===== src/rtl/param_serializer.sv =====
// Parametrised parallel-to-serial converter with ready handshake and length field.
// Optional zero-bubble back-to-back operation when SER_PRELOAD_EN is defined.
module param_serializer #(
  parameter int unsigned DATA_W    = 16,
  parameter int unsigned LEN_W     = $clog2(DATA_W),
  parameter int unsigned MIN_LEN   = 3,
  parameter bit          MSB_FIRST = 1'b1
) (
  input  logic              clk_i,
  input  logic              srst_i,
  input  logic [DATA_W-1:0] data_i,
  input  logic [LEN_W-1:0]  data_mod_i,
  input  logic              data_val_i,
  output logic              ready_o,
  output logic              ser_data_o,
  output logic              ser_data_val_o,
  output logic              busy_o
);

  typedef enum logic {
    ST_IDLE  = 1'b0,
    ST_SHIFT = 1'b1
  } state_e;

  state_e              state_q, state_d;
  logic [DATA_W-1:0]   shreg_q, shreg_d;
  logic [LEN_W-1:0]    cnt_q, cnt_d;
  logic                ser_data_q, ser_data_d;
  logic                ser_val_q, ser_val_d;
  logic                busy_q, busy_d;

  logic [LEN_W:0]      len_c;
  logic                len_ok_c;
  logic                last_c;
  logic                load_c;
  logic                first_bit_c;
  logic [DATA_W-1:0]   rest_c;
  logic                next_bit_c;
  logic [DATA_W-1:0]   shifted_c;

  // Effective length: a zero length field selects the full word.
  always_comb begin
    len_c    = (data_mod_i == '0) ? (LEN_W+1)'(DATA_W) : {1'b0, data_mod_i};
    len_ok_c = (len_c >= (LEN_W+1)'(MIN_LEN));
  end

  assign last_c = (state_q == ST_SHIFT) && (cnt_q == '0);

`ifdef SER_PRELOAD_EN
  assign ready_o = (state_q == ST_IDLE) || last_c;
`else
  assign ready_o = (state_q == ST_IDLE);
`endif

  assign load_c = data_val_i && ready_o && len_ok_c;

  // Bit-order selection for the first bit of a new word and for the running shift.
  always_comb begin
    if (MSB_FIRST) begin
      first_bit_c = data_i[DATA_W-1];
      rest_c      = data_i << 1;
      next_bit_c  = shreg_q[DATA_W-1];
      shifted_c   = shreg_q << 1;
    end else begin
      first_bit_c = data_i[0];
      rest_c      = data_i >> 1;
      next_bit_c  = shreg_q[0];
      shifted_c   = shreg_q >> 1;
    end
  end

  always_comb begin
    state_d    = state_q;
    shreg_d    = shreg_q;
    cnt_d      = cnt_q;
    ser_data_d = 1'b0;
    ser_val_d  = 1'b0;
    busy_d     = 1'b0;
    case (state_q)
      ST_IDLE: begin
        if (load_c) begin
          state_d    = ST_SHIFT;
          shreg_d    = rest_c;
          cnt_d      = LEN_W'(len_c - (LEN_W+1)'(1));
          ser_data_d = first_bit_c;
          ser_val_d  = 1'b1;
          busy_d     = 1'b1;
        end
      end
      ST_SHIFT: begin
        if (load_c) begin
          // Preload on the last-bit cycle keeps the stream contiguous.
          shreg_d    = rest_c;
          cnt_d      = LEN_W'(len_c - (LEN_W+1)'(1));
          ser_data_d = first_bit_c;
          ser_val_d  = 1'b1;
          busy_d     = 1'b1;
        end else if (last_c) begin
          state_d = ST_IDLE;
        end else begin
          shreg_d    = shifted_c;
          cnt_d      = cnt_q - LEN_W'(1);
          ser_data_d = next_bit_c;
          ser_val_d  = 1'b1;
          busy_d     = 1'b1;
        end
      end
      default: state_d = ST_IDLE;
    endcase
  end

  always_ff @(posedge clk_i) begin
    if (srst_i) begin
      state_q    <= ST_IDLE;
      shreg_q    <= '0;
      cnt_q      <= '0;
      ser_data_q <= 1'b0;
      ser_val_q  <= 1'b0;
      busy_q     <= 1'b0;
    end else begin
      state_q    <= state_d;
      shreg_q    <= shreg_d;
      cnt_q      <= cnt_d;
      ser_data_q <= ser_data_d;
      ser_val_q  <= ser_val_d;
      busy_q     <= busy_d;
    end
  end

  assign ser_data_o     = ser_data_q;
  assign ser_data_val_o = ser_val_q;
  assign busy_o         = busy_q;

endmodule


===== config.mk =====
export PLATFORM = asap7
export DESIGN_NAME = param_serializer
export DESIGN_NICKNAME = d
export VERILOG_FILES = /design/src/rtl/param_serializer.sv
export SDC_FILE = /design/constraint.sdc
export NUM_CORES = 1
export LEC_CHECK = 0
export BUFFER_PORTS_ARGS = -buffer_cell BUFx3_ASAP7_75t_R
export CAP_MARGIN = 30
export CORE_MARGIN = 0.5
export CORE_UTILIZATION = 60
export CORNER = WC
export CTS_CLUSTER_DIAMETER = 50
export DETAILED_ROUTE_END_ITERATION = 10
export GPL_TIMING_DRIVEN = 0
export PLACE_DENSITY = 0.87
export SKIP_CTS_REPAIR_TIMING = 1
export SLEW_MARGIN = 30
export SYNTH_ARGS = -nofsm -noshare
export SYNTH_HDL_FRONTEND = slang
export SYNTH_SLANG_ARGS = --single-unit

===== constraint.sdc =====
# times in ps, capacitances in fF
create_clock -name clk_i -period 557 [get_ports clk_i]
set_clock_uncertainty 20 [all_clocks]
set_input_delay 55.7 -clock clk_i [delete_from_list [all_inputs] [get_ports clk_i]]
set_output_delay 55.7 -clock clk_i [all_outputs]
set_load 1 [all_outputs]

==> flow_metrics.tcl, run 1 <==
set metrics [dict create \
    status "finished clean" \
    yosysUniqueCellTypes 28 \
    setup_viol 0 \
    drt_wl_total_um 327 \
    num-nets-final 203 \
    timing.setup.tns_ps 0 \
    critPathSlowestCell "DFFHQNx1" \
    grt_pass1_wl_um 555 \
    die_w_um 6.68 \
    clk_latency_ps 71 \
    synth_fa_ha_area_frac 0 \
    tritoncts "built" \
    drv_cap 0 \
    clockBufferDepth 2 \
    hold_viol_final 0 \
    drive_gt1_frac 0.486 \
    routabilityCongestion 0.488 \
    fmax_mhz 2450 \
    syn_area_per_cell_um2 0.130 \
    final_util 0.765 \
    drt-m2-wl_um 111 \
    peakVddDrop_uv 3150 \
    drtIter0Drc 63 \
    r2r_start "cnt_q[0]" \
    post-route-period-util 0.732 \
    regToRegSetupSlack_ps 149 \
    h-tree-depth 1 \
    crit_family "flip-flops" \
    rows 20 \
    cts_root_buf "BUFx2" \
    ys_seq_area_frac 0.317 \
    r2r_cells 7 \
    rr_endpoint "shreg_q[3]" \
    wl_per_cell_um 1.49 \
    worstPathCellList "AND3x2 -> AO21x2 -> BUFx6f -> NAND2x2 -> BUFx6f -> OA211x2 -> BUFx6f" \
    regArea_um2 6.12 \
    cp.arrival_ps 443 \
    final_cell_area_um2 23.2 \
    synth_seq_cells 21 \
    drv_slew 0 \
    pin_count 27 \
    min_path_cells 3 \
    clock_sinks 21 \
    n_antenna_cell 0 \
    max_stage_delay_ps 111 \
    grt_max_degree 13 \
    drt_first_pass_iters 4 \
    worst_slack_ps 149 \
    hold_path_class "in -> reg" \
    worstPathMaxFanout 10 \
    rsz0062_at_grt "false" \
    critPathCaptureType "flop" \
    cts.clk_slew.worst_paths_ps 57 \
    crit_type "reg -> reg" \
    cp_common_cell "BUFx6f" \
    wl_m4_um 30 \
    io_buffer_count 26 \
    startpoint_type "flop" \
    synth_comb_area_leader "compound AO/OA/AOI/OAI gates" \
    slew_headroom 0.726 \
    placed_area_um2 22.8 \
    drc_errors 0 \
    tightest_slew_ps 87.6 \
    power.density_mw_per_mm2 4610 \
    whs_endpoint "cnt_q[2]" \
    area_delta_synth_final_pct 20.0 \
    highest_layer "M5" \
    fillCellCount 158 \
    finalWorstPathRequiredPeriod_ps 408 \
    globalRouteTotalUtil 0.101 \
    dp_hpwl_um 247 \
    die_y_um 6.68 \
    syn_inst 149 \
    synth-simple-area-share 0.161 \
    required_ps 592 \
    worstHoldStart "srst_i" \
    synth_compound_area_frac 0.277 \
    post-place-ws_ps 159 \
    multiInputGateArea_um2 8.81 \
    final_common_cell "BUFx3" \
    grt_pass1_vias 1377 \
    num_vias 1390 \
    syn-cell-area_um2 19.3 \
    die_area_um2 44.6 \
    ant_nets 0 \
    path_buf_inv 3 \
    layout_common_cells "BUFx3 (27), INVx1 (22), DFFHQNx1 (21)" \
    syn_nets 172 \
    coreArea_um2 30.3 \
    cellLeakagePower_nw 310 \
    grt_overflow 0 \
    vias_per_cell 6.35 \
    synth_xor_area_frac 0.0173 \
    initial_core_util 0.638 \
    cts_buffers 3 \
    ys_warn_count 1 \
    dr_wl_m3_um 179 \
]
-- worst max path at each step --
stage                        start         end  slack [ps]  cells past startpoint
after global routing      cnt_q[0]  shreg_q[7]         141                      7
after detailed placement  cnt_q[0]  shreg_q[3]         159                      7
after global placement    cnt_q[0]  shreg_q[8]         159                      6
final                     cnt_q[0]  shreg_q[3]         149                      7
after floorplan           cnt_q[0]  shreg_q[6]         178                      6
after CTS                 cnt_q[0]  shreg_q[4]         151                      7
-- sequential cells by signal, summed over array words and instances, names as in the netlist --
register    count
shreg_q        15
cnt_q           4
ser_data_o      1
busy_o          1
-- metrics by stage --
step / hold WS, ps / std cells / total power [mW]
2_1_floorplan: 64.7 / 149 / 0.0799
3_3_place_gp: 85.3 / 215 / 0.0864
3_5_place_dp: 86.6 / 215 / 0.0869
4_1_cts: 4.19 / 219 / 0.108
5_1_grt: 2.57 / 219 / 0.110
6_report: 7.40 / 219 / 0.107
-- kinds of logic (layout without fill, tap and decap cells) --
| group | after synthesis | in the layout |
|---|---|---|
| xor gates and xnor gates | 2 | 2 |
| AOI/OAI and AO/OA | 42 | 42 |
| DFF | 21 | 21 |
| buffers and inverters | 50 | 80 |
| and+or+nand+nor | 34 | 34 |
-- cell usage after synthesis --
master	instances	area share
AND2x2	2	0.0090
AND2x4	1	0.0075
AND3x1	4	0.018
AND3x2	1	0.0053
AND4x1	1	0.0053
AO21x1	1	0.0045
AO21x2	1	0.0053
AO221x1	15	0.11
AO22x1	1	0.0068
AO32x1	1	0.0060
AO33x2	1	0.0075
AOI22x1	1	0.0075
BUFx2	8	0.030
BUFx3	1	0.0045
BUFx6f	19	0.14
DFFHQNx1	21	0.32
INVx1	22	0.050
NAND2x1	4	0.018
NAND2x2	1	0.0075
NOR2x1	16	0.072
OA211x2	15	0.090
OA21x2	3	0.016
OAI21x1	2	0.012
OAI22x1	1	0.0075
OR2x2	3	0.014
OR3x1	1	0.0045
XNOR2x1	1	0.0090
XOR2x2	1	0.0083
-- routing by layer --
layer,track usage,vias to the layer above
M6,0,0
M1,-,558
M7,0,-
M5,0.0230,0
M4,0.0370,18
M2,0.206,726
M3,0.225,88
-- report_power, final --
group | total [mW] | internal [mW] | switching, mW
clock network | 0.0212 | 0.0102 | 0.0110
registers | 0.0458 | 0.0422 | 0.00360
logic | 0.0398 | 0.0244 | 0.0152
-- layout make-up --
| cell class | count | area share |
|---|---|---|
| timing repair buffer | 26 | 0.0981 |
| inverter | 22 | 0.0415 |
| clock buffer | 4 | 0.0182 |
| sequential | 21 | 0.264 |
| tap | 40 | 0.0503 |
| multi-input combinational | 78 | 0.380 |
| buffer | 28 | 0.148 |
-- worst reg2reg max path, stage delays in order (launching register included) --
cell,delay (ps)
DFFHQNx1,111
AND3x2,44
AO21x2,40
BUFx6f,34
NAND2x2,34
BUFx6f,43
OA211x2,43
BUFx6f,24
Note: power is estimated with default switching activity, not from simulation.
==> inputs of run 2 (changes only) <==
--- a/config.mk
+++ b/config.mk
@@ -5,15 +5,16 @@
 export SDC_FILE = /design/constraint.sdc
 export NUM_CORES = 1
 export LEC_CHECK = 0
+export ABC_AREA = 1
 export BUFFER_PORTS_ARGS = -buffer_cell BUFx3_ASAP7_75t_R
 export CAP_MARGIN = 30
 export CORE_MARGIN = 0.5
-export CORE_UTILIZATION = 60
+export CORE_UTILIZATION = 55
 export CORNER = WC
 export CTS_CLUSTER_DIAMETER = 50
 export DETAILED_ROUTE_END_ITERATION = 10
 export GPL_TIMING_DRIVEN = 0
-export PLACE_DENSITY = 0.87
+export PLACE_DENSITY = 0.82
 export SKIP_CTS_REPAIR_TIMING = 1
 export SLEW_MARGIN = 30
 export SYNTH_ARGS = -nofsm -noshare
==> constraint.sdc (replaced) <==
# times in ps, capacitances in fF
create_clock -name clk_i -period 410 [get_ports clk_i]
set_clock_uncertainty 20 [all_clocks]
set_input_delay 41 -clock clk_i [delete_from_list [all_inputs] [get_ports clk_i]]
set_output_delay 41 -clock clk_i [all_outputs]
set_load 1 [all_outputs]
==> run 2 against run 1 <==
Sequential share of layout area up 0.61 points. Critical path depth unchanged. Clock power up 92%. Non-clock buffer count down 1. First-iteration DRC count down 92%. Die area down 2.9%. Synthesized cell count down 15%. Core utilization down 0.26 points. Worst hold slack worse by 1.7 ps. Register-to-register slack worse by 130 ps. Highest routed layer unchanged.
==> flow_metrics.tcl, run 2 <==
set metrics [dict create \
    critPathCaptureType "flop" \
    tritoncts "built" \
    yosysTopAreaCell "DFFHQNx1" \
    required_ps 439 \
    p_total_mw 0.143 \
    rsz0062_at_grt "false" \
    synth_ff_type "DFFHQNx1" \
    pin_count 27 \
    cellLeakagePower_nw 256 \
    cts_root_buf "BUFx2" \
    crit_type "reg -> reg" \
    rows 20 \
    startpoint_type "flop" \
    cts.clk_slew.worst_paths_ps 62 \
    post-place-ws_ps 30.1 \
    drv_cap 0 \
    cts_buffers 3 \
    die_area_um2 43.3 \
    post-route-period-util 0.950 \
    die_y_um 6.58 \
    num_vias 1234 \
    vias_per_cell 5.69 \
    dp_hpwl_um 214 \
    grt_pass1_vias 1165 \
    area_delta_synth_final_pct 32.5 \
    grt_pass1_wl_um 471 \
    dr_wl_m3_um 146 \
    syn-cell-area_um2 17.1 \
    fmax_mhz 2570 \
    drt_first_pass_iters 2 \
    final_common_cell "BUFx2" \
    grt_overflow 0 \
    num-nets-final 201 \
    ys_warn_count 1 \
    async_reset_ff_frac 0 \
    yosysMostFrequentCell "NAND2x1" \
    syn_area_per_cell_um2 0.135 \
    timing.setup.tns_ps 0 \
    slew_headroom 0.608 \
    top_register "shreg_q" \
    wl_m4_um 22 \
    largest_reg_flops 15 \
    clockBufferDepth 2 \
    drv_slew 0 \
    status "finished clean" \
    tightest_slew_ps 125 \
    hold_viol_final 0 \
    peakVddDrop_uv 4540 \
    drtIter0Drc 5 \
    io_buffer_count 26 \
    drt_wl_total_um 290 \
    h-tree-depth 1 \
    synth_common_cells "NAND2x1 (25), DFFHQNx1 (21), OA21x2 (19)" \
    hold_path_class "in -> reg" \
    coreArea_um2 29.7 \
    setup_viol 0 \
    clk_latency_ps 73 \
    ys_seq_area_frac 0.358 \
    worstPathMaxFanout 10 \
    initial_core_util 0.575 \
    die_w_um 6.58 \
    yosys-top-cells-area "DFFHQNx1 (36%), OAI22x1 (14%), NAND2x1 (13%), OA21x2 (11%), OAI21x1 (4.8%)" \
    grt_max_degree 14 \
    layout_common_cells "BUFx2 (27), BUFx3 (26), NAND2x1 (25)" \
    drive_gt1_frac 0.486 \
    worst_slack_ps 20.4 \
    yosysTopAreaCellShare 0.358 \
    routabilityCongestion 0.488 \
    final_util 0.762 \
    finalWorstPathRequiredPeriod_ps 390 \
    syn_nets 150 \
    drt-m2-wl_um 112 \
    synth_seq_cells 21 \
    wl_per_cell_um 1.34 \
    cp.arrival_ps 418 \
    holdWs_ps 5.66 \
    power.density_mw_per_mm2 6320 \
    drc_errors 0 \
    clock_sinks 21 \
    globalRouteTotalUtil 0.0857 \
    syn_inst 127 \
    yosysUniqueCellTypes 18 \
    ant_nets 0 \
    n_antenna_cell 0 \
    top_regs "shreg_q: 15 flops, cnt_q: 4 flops" \
]
run 2: cell count changes in the layout (fill, tap and decap cells not counted), moves of 4 or more:
| cell | previous run | this run |
|---|---|---|
| NAND2x1 | 4 | 25 |
| BUFx6f | 19 | 3 |
| OAI22x1 | 1 | 16 |
| NOR2x1 | 16 | 4 |
| INVx1 | 22 | 9 |
| OA211x2 | 15 | 0 |
| AOI21x1 | 0 | 6 |
| OAI21x1 | 2 | 7 |
| BUFx2 | 11 | 27 |
| AND3x1 | 4 | 0 |
| OA21x2 | 3 | 19 |
| AO221x1 | 15 | 0 |
run 2: critical path, cell delays in order, from the launching register on:
cell	delay, ps
DFFHQNx1	98
BUFx6f	39
AND2x4	32
INVx2	11
AOI21x1	31
OAI21x1	55
BUFx6f	57
OAI22x1	21
run 2: per-stage QoR:
step | instances | instance area (um^2)
3_5_place_dp | 193 | 20.6
4_1_cts | 197 | 21.2
3_3_place_gp | 193 | 20.6
2_1_floorplan | 127 | 17.1
6_report | 217 | 22.7
5_1_grt | 217 | 22.7
run 2: metal layers:
metal,share of wire,up-vias,GRT usage
M1,-,527,-
M2,0.39,634,0.201
M3,0.50,54,0.166
M4,0.076,19,0.0308
M5,0.028,0,0.0234
M6,0,0,0
M7,0,-,0
run 2: cells by family after synthesis:
logic type      after synthesis  share of synthesized area
xor+xnor                      2                     0.0196
flops                        21                      0.358
simple gates                 36                      0.204
compound gates               49                      0.343
buf+inv                      19                     0.0758
run 2: path summary, 6_finish.rpt:
check                 to       start  slack, ps  cells after the start
min             cnt_q[0]      srst_i          6                      4
max          shreg_q[14]      busy_o         20                      7
max reg2reg  shreg_q[14]      busy_o         20                      7
min reg2reg   shreg_q[1]  shreg_q[1]         55                      1
run 2: area by class of cell:
type | count | area (um^2)
buffer | 7 | 0.729
fill | 162 | 7.07
timing repair buffer | 46 | 3.73
multi-input combinational | 87 | 9.70
inverter | 12 | 0.569
tap | 40 | 1.17
clock buffer | 4 | 0.656
sequential | 21 | 6.12
run 2: power breakdown:
part | switching [mW] | internal [mW] | leakage (nW)
sequential | 0.00404 | 0.0553 | 56.7
combinational | 0.0220 | 0.0212 | 187
clock | 0.0155 | 0.0250 | 12.7
total | 0.0416 | 0.102 | 256
==> inputs of run 3 (changes only) <==
--- a/config.mk
+++ b/config.mk
@@ -11,6 +11,7 @@
 export CORE_MARGIN = 0.5
 export CORE_UTILIZATION = 55
 export CORNER = WC
+export CTS_BUF_LIST = BUFx16f_ASAP7_75t_R
 export CTS_CLUSTER_DIAMETER = 50
 export DETAILED_ROUTE_END_ITERATION = 10
 export GPL_TIMING_DRIVEN = 0
==> run 3 against run 2 <==
Clock power increased by 76%. Total power increased by 21%. Fmax decreased by 0.19%. Via count decreased by 5.9%. Worst hold slack improved by 0.14 ps. Sequential power increased by 2%. Final area decreased by 3.3%. Flip-flop and latch count unchanged. Register-to-register slack about the same. Sequential share of layout area increased by 0.93 points. Critical endpoint is now shreg_q[1]. Largest cell class unchanged. Largest power group is now the clock network. Highest routed layer unchanged.
==> flow_metrics.tcl, run 3 (synthesized netlist as in run 2, its figures left out) <==
set metrics [dict create \
    power.density_mw_per_mm2 7890 \
    fmax_mhz 2560 \
    area_delta_synth_final_pct 28.0 \
    clock_sinks 21 \
    switching_share 0.257 \
    peakVddDrop_uv 5340 \
    power_frac_clock 0.413 \
    final_common_cell "BUFx3" \
    worstPathMaxFanout 10 \
    finalWorstPathRequiredPeriod_ps 390 \
    largest_reg_flops 15 \
    rows 20 \
    crit_type "reg -> reg" \
    critPathSlowestCell "DFFHQNx1" \
    num_vias 1161 \
    setup_viol 0 \
    holdWs_ps 5.80 \
    initial_core_util 0.575 \
    p_int_mw 0.128 \
    drc_errors 0 \
    fillCellCount 156 \
    drv_cap 0 \
    grt_overflow 0 \
    coreArea_um2 29.7 \
    slew_headroom 0.608 \
    drv_slew 0 \
    p_total_mw 0.173 \
    cts_buffers 3 \
    die_area_um2 43.3 \
    power_switching_mw 0.0445 \
    dp_hpwl_um 214 \
    rsz0062_at_grt "false" \
    top_register "shreg_q" \
    post-route-period-util 0.952 \
    vias_per_cell 5.86 \
    drt_wl_total_um 288 \
    worstPathCellList "AND2x2 -> AOI21x1 -> INVx2 -> NAND3x2 -> BUFx6f -> OAI22x1" \
    hold_path_class "in -> reg" \
    routabilityCongestion 0.488 \
    die_y_um 6.58 \
    drt_first_pass_iters 2 \
    cp.arrival_ps 411 \
    die_w_um 6.58 \
    hold_viol_final 0 \
    required_ps 430 \
    drive_gt1_frac 0.424 \
    globalRouteTotalUtil 0.0899 \
    clockBufferDepth 2 \
    timing.setup.tns_ps 0 \
    ant_nets 0 \
    drtIter0Drc 39 \
    status "finished clean" \
    io_buffer_count 26 \
    critPathCaptureType "flop" \
    cellLeakagePower_nw 254 \
    grt_pass1_vias 1195 \
    tightest_slew_ps 126 \
    pin_count 27 \
    final_cell_area_um2 21.9 \
    startpoint_type "flop" \
    tritoncts "built" \
    top_regs "shreg_q: 15 flops, cnt_q: 4 flops" \
    power_frac_comb 0.238 \
    cts_root_buf "BUFx16f" \
    grt_pass1_wl_um 491 \
    placed_area_um2 20.6 \
    cts.clk_slew.worst_paths_ps 16 \
    wl_per_cell_um 1.45 \
    grt_max_degree 14 \
    max_stage_delay_ps 101 \
    num-nets-final 182 \
    clk_latency_ps 51 \
    n_antenna_cell 0 \
    seqPwrFrac 0.349 \
    layout_common_cells "BUFx3 (26), NAND2x1 (25), DFFHQNx1 (21)" \
    h-tree-depth 1 \
]
[run 3: changes by cell type in the layout (fill, tap and decap cells not counted)]
cell     delta
BUFx16f     +4
BUFx2      -22
BUFx24      -1
[run 3: worst paths after layout]
kind                                  start           to  slack, ps  depth (start not counted)
worst max-delay path               cnt_q[0]   shreg_q[1]         20                          6
worst min-delay path              data_i[0]   shreg_q[1]          6                          3
worst max register to register     cnt_q[0]   shreg_q[1]         20                          6
worst min register to register  shreg_q[10]  shreg_q[10]         57                          1
[run 3: through the flow]
stage | setup WS, ps | util | instances
global placement | 34.0 | 0.691 | 193
CTS | 19.1 | 0.734 | 197
floorplan | 49.9 | - | 127
global route | 7.81 | 0.737 | 198
detailed placement | 30.1 | 0.691 | 193
finish | 19.6 | 0.737 | 198
[run 3: cell type report]
type / count / area (um^2) / area share
Tap cell: 40 / 1.17 / 0.0532
Inverter: 12 / 0.569 / 0.0259
Multi-Input combinational cell: 87 / 9.70 / 0.442
Timing Repair Buffer: 27 / 2.35 / 0.107
Buffer: 7 / 0.729 / 0.0333
Clock buffer: 4 / 1.28 / 0.0585
Sequential cell: 21 / 6.12 / 0.279
[run 3: metal layers]
layer,global-route usage,part of all wire,wire length [um],up-vias
M1,-,-,-,488
M2,0.197,0.38,110,605
M3,0.189,0.52,149,50
M4,0.0278,0.069,20,18
M5,0.0234,0.024,7,0
M6,0,0,0,0
M7,0,0,0,-
[run 3: worst max-delay path, delay by kind of cell (launching register included)]
kind,cells,cell delay (ps)
DFF,1,101
and+or+nand+nor,2,104
AOI/OAI and AO/OA,2,64
buffers and inverters,2,87
[run 3: power groups by stage]
| stage | registers [mW] | logic, mW | clock network [mW] |
|---|---|---|---|
| after floorplan | 0.0610 | 0.0321 | 0 |
| after global placement | 0.0613 | 0.0403 | 0 |
| after detailed placement | 0.0615 | 0.0408 | 0 |
| after CTS | 0.0603 | 0.0413 | 0.0720 |
| after global routing | 0.0606 | 0.0430 | 0.0734 |
| final | 0.0603 | 0.0412 | 0.0714 |
